**src/rtl/cell_exerciser.sv**
```systemverilog
// rtl/cell_exerciser.sv - exhaustive 4-input cell exerciser comparing Y against a truth table
// Optional macro CELL_EXERCISER_GRAY_EN selects Gray-code pattern order instead of binary.
module cell_exerciser #(
    parameter int          SETTLE = 2,
    parameter logic [15:0] TRUTH  = 16'h0777
) (
    input  logic        CLK,
    input  logic        RST,
    input  logic        START,
    input  logic        ABORT,
    output logic        A1,
    output logic        A2,
    output logic        B1,
    output logic        B2,
    input  logic        Y,
    output logic        BUSY,
    output logic        DONE,
    output logic        PASS,
    output logic [4:0]  ERR_COUNT,
    output logic [15:0] FAIL_VEC
);

    typedef enum logic [1:0] {IDLE, DRIVE, SAMPLE, FIN} state_t;

    localparam logic [3:0] SETTLE_LOAD = 4'(SETTLE - 1);

    state_t      state, state_n;
    logic [3:0]  step, step_n;
    logic [3:0]  cnt, cnt_n;
    logic [3:0]  stim, stim_n;
    logic [4:0]  err, err_n;
    logic [15:0] fvec, fvec_n;

    function automatic logic [3:0] pattern_of(input logic [3:0] s);
`ifdef CELL_EXERCISER_GRAY_EN
        return s ^ (s >> 1);
`else
        return s;
`endif
    endfunction

    always_ff @(posedge CLK) begin
        if (RST) begin
            state <= IDLE;
            step  <= '0;
            cnt   <= '0;
            stim  <= '0;
            err   <= '0;
            fvec  <= '0;
        end else begin
            state <= state_n;
            step  <= step_n;
            cnt   <= cnt_n;
            stim  <= stim_n;
            err   <= err_n;
            fvec  <= fvec_n;
        end
    end

    always_comb begin
        state_n = state;
        step_n  = step;
        cnt_n   = cnt;
        stim_n  = stim;
        err_n   = err;
        fvec_n  = fvec;
        case (state)
            IDLE, FIN: begin
                if (START && !ABORT) begin
                    state_n = DRIVE;
                    step_n  = '0;
                    cnt_n   = SETTLE_LOAD;
                    stim_n  = pattern_of(4'd0);
                    err_n   = '0;
                    fvec_n  = '0;
                end
            end
            DRIVE: begin
                if (ABORT) begin
                    state_n = IDLE;
                    stim_n  = '0;
                end else if (cnt == 4'd0) begin
                    state_n = SAMPLE;
                end else begin
                    cnt_n = cnt - 4'd1;
                end
            end
            SAMPLE: begin
                if (ABORT) begin
                    state_n = IDLE;
                    stim_n  = '0;
                end else begin
                    // stim holds the pattern value, which indexes both TRUTH and FAIL_VEC
                    if (Y != TRUTH[stim]) begin
                        err_n        = err + 5'd1;
                        fvec_n[stim] = 1'b1;
                    end
                    if (step == 4'd15) begin
                        state_n = FIN;
                        stim_n  = '0;
                    end else begin
                        state_n = DRIVE;
                        step_n  = step + 4'd1;
                        stim_n  = pattern_of(step + 4'd1);
                        cnt_n   = SETTLE_LOAD;
                    end
                end
            end
            default: begin
                state_n = IDLE;
                stim_n  = '0;
            end
        endcase
    end

    assign A1        = stim[0];
    assign A2        = stim[1];
    assign B1        = stim[2];
    assign B2        = stim[3];
    assign BUSY      = (state == DRIVE) || (state == SAMPLE);
    assign DONE      = (state == FIN);
    assign PASS      = (state == FIN) && (err == 5'd0);
    assign ERR_COUNT = err;
    assign FAIL_VEC  = fvec;

endmodule

```
**config.mk**
```make
export PLATFORM = asap7
export DESIGN_NAME = cell_exerciser
export DESIGN_NICKNAME = d
export VERILOG_FILES = /design/src/rtl/cell_exerciser.sv
export SDC_FILE = /design/constraint.sdc
export NUM_CORES = 1
export LEC_CHECK = 0
export ABC_AREA = 1
export BUFFER_PORTS_ARGS = -buffer_cell BUFx2_ASAP7_75t_R
export CAP_MARGIN = 20
export CELL_PAD_IN_SITES_DETAIL_PLACEMENT = 0
export CELL_PAD_IN_SITES_GLOBAL_PLACEMENT = 1
export CORE_MARGIN = 2.5
export CORE_UTILIZATION = 40
export CORNER = WC
export DETAILED_ROUTE_END_ITERATION = 8
export GPL_TIMING_DRIVEN = 0
export PLACE_DENSITY = 0.76
export SKIP_CTS_REPAIR_TIMING = 1
export SLEW_MARGIN = 20
export SYNTH_ARGS = -nofsm -noshare
export SYNTH_HDL_FRONTEND = slang
export SYNTH_SLANG_ARGS = --single-unit
export TNS_END_PERCENT = 1
```
**constraint.sdc**
```tcl
# times in ps, capacitances in fF
create_clock -name CLK -period 460 [get_ports CLK]
set_input_delay 23 -clock CLK [delete_from_list [all_inputs] [get_ports CLK]]
set_output_delay 23 -clock CLK [all_outputs]
set_load 2 [all_outputs]
```
==> results of run 1 <==
state kept, by name, summed over array words and instances, names as in the netlist, named ones only:
signal and count:
step 4, ERR_COUNT 5, cnt 4, state 2, FAIL_VEC 16, stim 4
per-layer routing:
metal	vias up	global-route usage
M1	862	-
M2	1004	0.0796
M3	67	0.0705
M4	26	0.0145
M5	0	0.00901
M6	0	0
M7	-	0
report_power, final:
part	leakage (uW)	switching [uW]	internal, uW
Combinational	0.323	43.2	22.7
Sequential	0.0926	3.50	79.7
Clock	0.0150	25.3	24.1
Total	0.430	72.0	127
final cells by class:
class / count / area (um2)
plain buffers: 9 / 0.904
clock buffers: 7 / 0.773
clock inverters: 1 / 0.102
fillers: 417 / 37.0
inverters: 41 / 1.90
multi-input cells: 158 / 16.8
flip-flops and latches: 36 / 10.5
well taps: 62 / 1.81
repair buffers: 34 / 2.48
cell families after synthesis:
kind of cell,Yosys count,synth area share
simple gates,90,0.296
compound gates,64,0.242
buf+inv,50,0.0929
flops,36,0.348
xor+xnor,4,0.0213
through the flow:
step / hold slack [ps] / setup WS [ps]
global route: 3.09 / 29.0
CTS: -31.0 / 42.0
detailed placement: 70.1 / 53.0
finish: 6.86 / 44.2
global placement: 70.5 / 51.9
floorplan: 47.9 / 82.0
path summary, 6_finish.rpt:
| check | start | to | slack [ps] | depth (start not counted) |
|---|---|---|---|---|
| max | state[0]$_SDFFE_PP0P_ | FAIL_VEC[5]$_SDFFE_PP0P_ | 44 | 9 |
| min | ABORT | stim[3]$_SDFFE_PP0P_ | 7 | 3 |
| min reg2reg | FAIL_VEC[8]$_SDFFE_PP0P_ | FAIL_VEC[8]$_SDFFE_PP0P_ | 77 | 1 |
| max reg2reg | state[0]$_SDFFE_PP0P_ | FAIL_VEC[5]$_SDFFE_PP0P_ | 44 | 9 |
critical path, cell delays in order (launching register included):
cell,delay (ps)
DFFHQNx1,91
BUFx6f,40
INVx4,16
NOR2x2,31
INVx4,31
NOR2x1,26
AOI21x1,59
BUFx6f,55
NAND2x1,19
AOI21x1,18
cell usage in the layout (no fill, tap or decap), types with 2 or more instances in the layout:
cell / n
AND2x2: 6
AND3x1: 13
AO21x1: 4
AOI21x1: 40
BUFx10: 2
BUFx2: 43
BUFx3: 2
BUFx6f: 3
DFFHQNx1: 36
INVx1: 38
INVx4: 2
NAND2x1: 31
NAND3x1: 11
NOR2x1: 18
NOR2x2: 2
OA21x2: 4
OAI21x1: 16
OR3x1: 5
XOR2x2: 3
==> flow_summary.json, run 1 <==
{
  "finalCritPeriodShare": 0.904,
  "drtIter0Drc": 32,
  "ioPinCount": 33,
  "hold_viol": 0,
  "final_nets": 290,
  "diodes": 0,
  "period_needed_ps": 416,
  "p_per_area_nw_per_um2": 5640,
  "hpwl_um": 438,
  "gr-total-overflow": 0,
  "viasPerCell": 5.63,
  "path_class": "flop to flop",
  "rsz0062_at_grt": "false",
  "ys_ff_latch": 36,
  "power_uw": 199,
  "ys_async_sr_fraction": 0,
  "placed_cells": 337,
  "synth_nets": 249,
  "netlist_area_um2": 30.1,
  "outcome": "finished clean",
  "die_area_um2": 187,
  "crit_fanout": 10,
  "worstPathRequired_ps": 516,
  "endpoint_kind": "flop",
  "drc_errors": 0,
  "cts-buffers-inserted": 5,
  "cts_buffer_depth": 2,
  "setup_viol": 0,
  "fp-row-count": 31,
  "m2Wirelength_um": 222,
  "syn2layout_area_growth_pct": 17.1,
  "post_dp_cell_area_um2": 34.2,
  "tritoncts": "built",
  "fin_area_um2": 35.3,
  "wl_m4_um": 37,
  "portBuffers": 31,
  "fin_util": 0.488,
  "clk_pin_slew_ps": 55,
  "wl_per_cell_um": 1.51,
  "clock-root-buffer": "BUFx2",
  "die_w_um": 13.7,
  "layout.cells.non_filler": 348,
  "startpoint_type": "flop",
  "fmax_mhz": 2410,
  "grtUsageTotal": 0.0358,
  "start_util": 0.417,
  "clkLatencyLatePin_ps": 80,
  "drv_slew": 0,
  "drv_cap": 0,
  "netlist-cell-type-count": 24,
  "routabilityCongestion": 0.517,
  "tns_ps": 0,
  "synth_area_leaders": "DFFHQNx1 (35%), AOI21x1 (15%), NAND2x1 (9.0%)",
  "drive_gt1_frac": 0.248,
  "hp-class": "input pin to flop",
  "yosys.area.top_type": "DFFHQNx1",
  "h-tree-depth": 2,
  "highest_layer": "M5",
  "grt_pass1_vias": 1866,
  "ys.flop_type": "DFFHQNx1",
  "drtPass1Iterations": 2,
  "cp.arrival_ps": 471,
  "peakVddDrop_uv": 1320,
  "clock_skew_ps": 8.74,
  "vias": 1959,
  "ys_warn_count": 1,
  "cts_sinks": 36,
  "wirelength_um": 526,
  "ant_nets": 0,
  "synth.most_common_cell": "AOI21x1",
  "syn_inst": 244,
  "maxSlewHeadroom": 0.588,
  "die_h_um": 13.7,
  "grt_pass1_wl_um": 871,
  "worst_slew_pin_slew_ps": 132,
  "synth.top_cell.area_share": 0.348,
  "avgSynthCellArea_um2": 0.124,
  "power_leakage_uw": 0.430,
  "grt_max_degree": 13,
  "ys_top_cells_by_count": "AOI21x1 (40), INVx1 (38), DFFHQNx1 (36)",
  "yosysSeqAreaShare": 0.348,
  "core_um2": 72.3,
  "wl_m3_um": 244
}
No activity file was read; power rests on OpenSTA's default activity.
==> inputs of run 2 (changes only) <==
ABC_AREA = default   (was 1)
==> run 2 against run 1 <==
  * Via count is 0.10% lower
  * Critical path type unchanged
  * Non-clock buffer count is 11 higher
  * Final area is 6.1% lower
  * Sequential share of layout area is 1.9 points higher
  * Wire length is 2.9% higher
  * Total power is 19% lower
  * Fmax is 2.8% lower
  * Utilization is 0.41 points higher
  * Final cell count is 5.2% lower
  * Register-to-register slack worse by 12 ps
==> flow_summary.json, run 2 <==
{
  "outcome": "finished clean",
  "peakVddDrop_uv": 1570,
  "p_per_area_nw_per_um2": 4850,
  "portBuffers": 32,
  "timing.rr.end": "FAIL_VEC[7]$_SDFFE_PP0P_",
  "netlist_area_um2": 28.1,
  "hp-class": "input pin to flop",
  "syn_inst": 228,
  "clk_pin_slew_ps": 57,
  "tritoncts": "built",
  "setup_ws_ps": 32.1,
  "final_common_cell": "BUFx2",
  "grtUsageTotal": 0.0372,
  "ys_async_sr_fraction": 0,
  "cp.arrival_ps": 484,
  "die_w_um": 13.4,
  "cts-buffers-inserted": 5,
  "power_leakage_uw": 0.439,
  "worst_slew_pin_slew_ps": 90.3,
  "die_area_um2": 179,
  "worstPathRequired_ps": 517,
  "finalCritPeriodShare": 0.930,
  "clock-root-buffer": "BUFx2",
  "nFillCells": 398,
  "layout_common_cells": "BUFx2 (55), DFFHQNx1 (36), INVx1 (34), OR3x1 (22), AOI21x1 (21)",
  "drc_errors": 0,
  "ys_warn_count": 1,
  "hold_path_end": "cnt[2]$_SDFFE_PP0P_",
  "largest_register_ffs": 16,
  "start_util": 0.416,
  "synth_simple_gate_area_frac": 0.267,
  "yosysSeqAreaShare": 0.374,
  "pre_cts_slack_ps": 43.9,
  "syn2layout_area_growth_pct": 18.2,
  "synth.most_common_cell": "DFFHQNx1",
  "synth_area_leaders": "DFFHQNx1 (37%), AOI21x1 (8.7%), OR3x1 (6.9%)",
  "vias": 1957,
  "crit_fanout": 10,
  "drv_slew": 0,
  "viasPerCell": 5.93,
  "r2r_start": "state[0]$_SDFFE_PP0P_",
  "layout.cells.non_filler": 330,
  "rsz0062_at_grt": "false",
  "ys.flop_type": "DFFHQNx1",
  "placed_cells": 320,
  "setup_viol": 0,
  "endpoint_kind": "flop",
  "ys_top_cells_by_count": "DFFHQNx1 (36), INVx1 (34), OR3x1 (22)",
  "drtPass1Iterations": 3,
  "synth.top_cell.area_share": 0.374,
  "grt_max_degree": 13,
  "wl_per_cell_um": 1.64,
  "synth_xor_area_frac": 0.0229,
  "timing.reg2reg.setup_slack_ps": 32,
  "h-tree-depth": 2,
  "grt_pass1_wl_um": 879,
  "drtIter0Drc": 57,
  "wl_m3_um": 248,
  "tns_ps": 0,
  "rr_worst_depth": 7,
  "ant_nets": 0,
  "ys_ff_latch": 36,
  "maxSlewHeadroom": 0.718,
  "drv_cap": 0,
  "synth_compound_area_frac": 0.216,
  "wl_m4_um": 35,
  "synth_nets": 233,
  "drive_gt1_frac": 0.348,
  "avgSynthCellArea_um2": 0.123,
  "yosys.area.top_type": "DFFHQNx1",
  "cts_buffer_depth": 2,
  "synth_comb_area_leader": "simple AND/OR/NAND/NOR gates",
  "startpoint_type": "flop",
  "final_nets": 274,
  "wirelength_um": 541,
  "fmax_mhz": 2340,
  "period_needed_ps": 428,
  "highest_layer": "M5",
  "path_class": "flop to flop",
  "ioPinCount": 33,
  "hpwl_um": 418,
  "grt_pass1_vias": 1745,
  "core_um2": 67.4,
  "clkLatencyLatePin_ps": 80,
  "cts_sinks": 36,
  "routabilityCongestion": 0.538,
  "die_h_um": 13.4,
  "synthAdderAreaFrac": 0,
  "gr-total-overflow": 0,
  "netlist-cell-type-count": 33,
  "hold_viol": 0,
  "fp-row-count": 30,
  "clock_skew_ps": 7.95,
  "diodes": 0,
  "fin_area_um2": 33.2,
  "m2Wirelength_um": 230,
  "hold_path_depth": 5,
  "post_dp_cell_area_um2": 32.1,
  "hold_start": "RST"
}
run 2: cell count changes after synthesis, moves of 12 or more:
| cell | before | now |
|---|---|---|
| OAI21x1 | 16 | 3 |
| NAND2x1 | 31 | 15 |
| AOI21x1 | 40 | 21 |
| OR3x1 | 5 | 22 |
| BUFx2 | 4 | 16 |
run 2: cell type report:
| type | instances | area [um2] | share of cell area |
|---|---|---|---|
| multi-input combinational | 137 | 14.2 | 0.428 |
| sequential | 36 | 10.5 | 0.317 |
| timing repair buffer | 34 | 2.48 | 0.0748 |
| buffer | 20 | 1.81 | 0.0545 |
| tap | 60 | 1.75 | 0.0528 |
| inverter | 35 | 1.55 | 0.0466 |
| clock buffer | 7 | 0.773 | 0.0233 |
| clock inverter | 1 | 0.102 | 0.00308 |
run 2: per-stage QoR:
step                      power, uW  hold slack [ps]  utilization
after global routing            167             20.7        0.492
after detailed placement        114             73.4        0.477
after CTS                       162            -24.5        0.490
after global placement          114             71.6        0.477
final                           161             24.2        0.492
after floorplan                 109             43.1            -
run 2: logic make-up (layout without fill, tap and decap cells):
family | Yosys count | after routing
flip-flops | 36 | 36
buffers and inverters | 55 | 97
AND/OR/NAND/NOR | 80 | 80
XOR/XNOR | 4 | 4
AO/OA/AOI/OAI | 53 | 53
run 2: report_power, final:
part | internal, uW | switching, uW | total (uW)
Sequential | 75.7 | 1.82 | 77.6
Combinational | 15.0 | 17.6 | 32.9
Clock | 24.2 | 26.0 | 50.2
Total | 115 | 45.4 | 161
run 2: worst max path at each step:
stage,from,end,slack (ps),depth (start not counted)
floorplan,state[0]$_SDFFE_PP0P_,FAIL_VEC[7]$_SDFFE_PP0P_,50,7
global placement,state[0]$_SDFFE_PP0P_,FAIL_VEC[7]$_SDFFE_PP0P_,44,8
detailed placement,state[1]$_SDFFE_PP0P_,FAIL_VEC[7]$_SDFFE_PP0P_,44,7
CTS,state[0]$_SDFFE_PP0P_,FAIL_VEC[7]$_SDFFE_PP0P_,32,7
global route,state[0]$_SDFFE_PP0P_,FAIL_VEC[7]$_SDFFE_PP0P_,22,7
finish,state[0]$_SDFFE_PP0P_,FAIL_VEC[7]$_SDFFE_PP0P_,32,7
run 2: worst max-delay path, cell delays in order (launching register included):
cell,delay (ps)
DFFHQNx1,90
BUFx6f,39
XOR2x2,49
OR3x2,69
AND2x4,45
BUFx12f,31
OR4x1,60
AOI21x1,19
run 2: per-layer routing:
metal / global-route usage / vias up
M7: 0 / -
M6: 0 / 0
M5: 0.0144 / 0
M4: 0.0141 / 28
M3: 0.0680 / 77
M2: 0.0847 / 1012
M1: - / 840
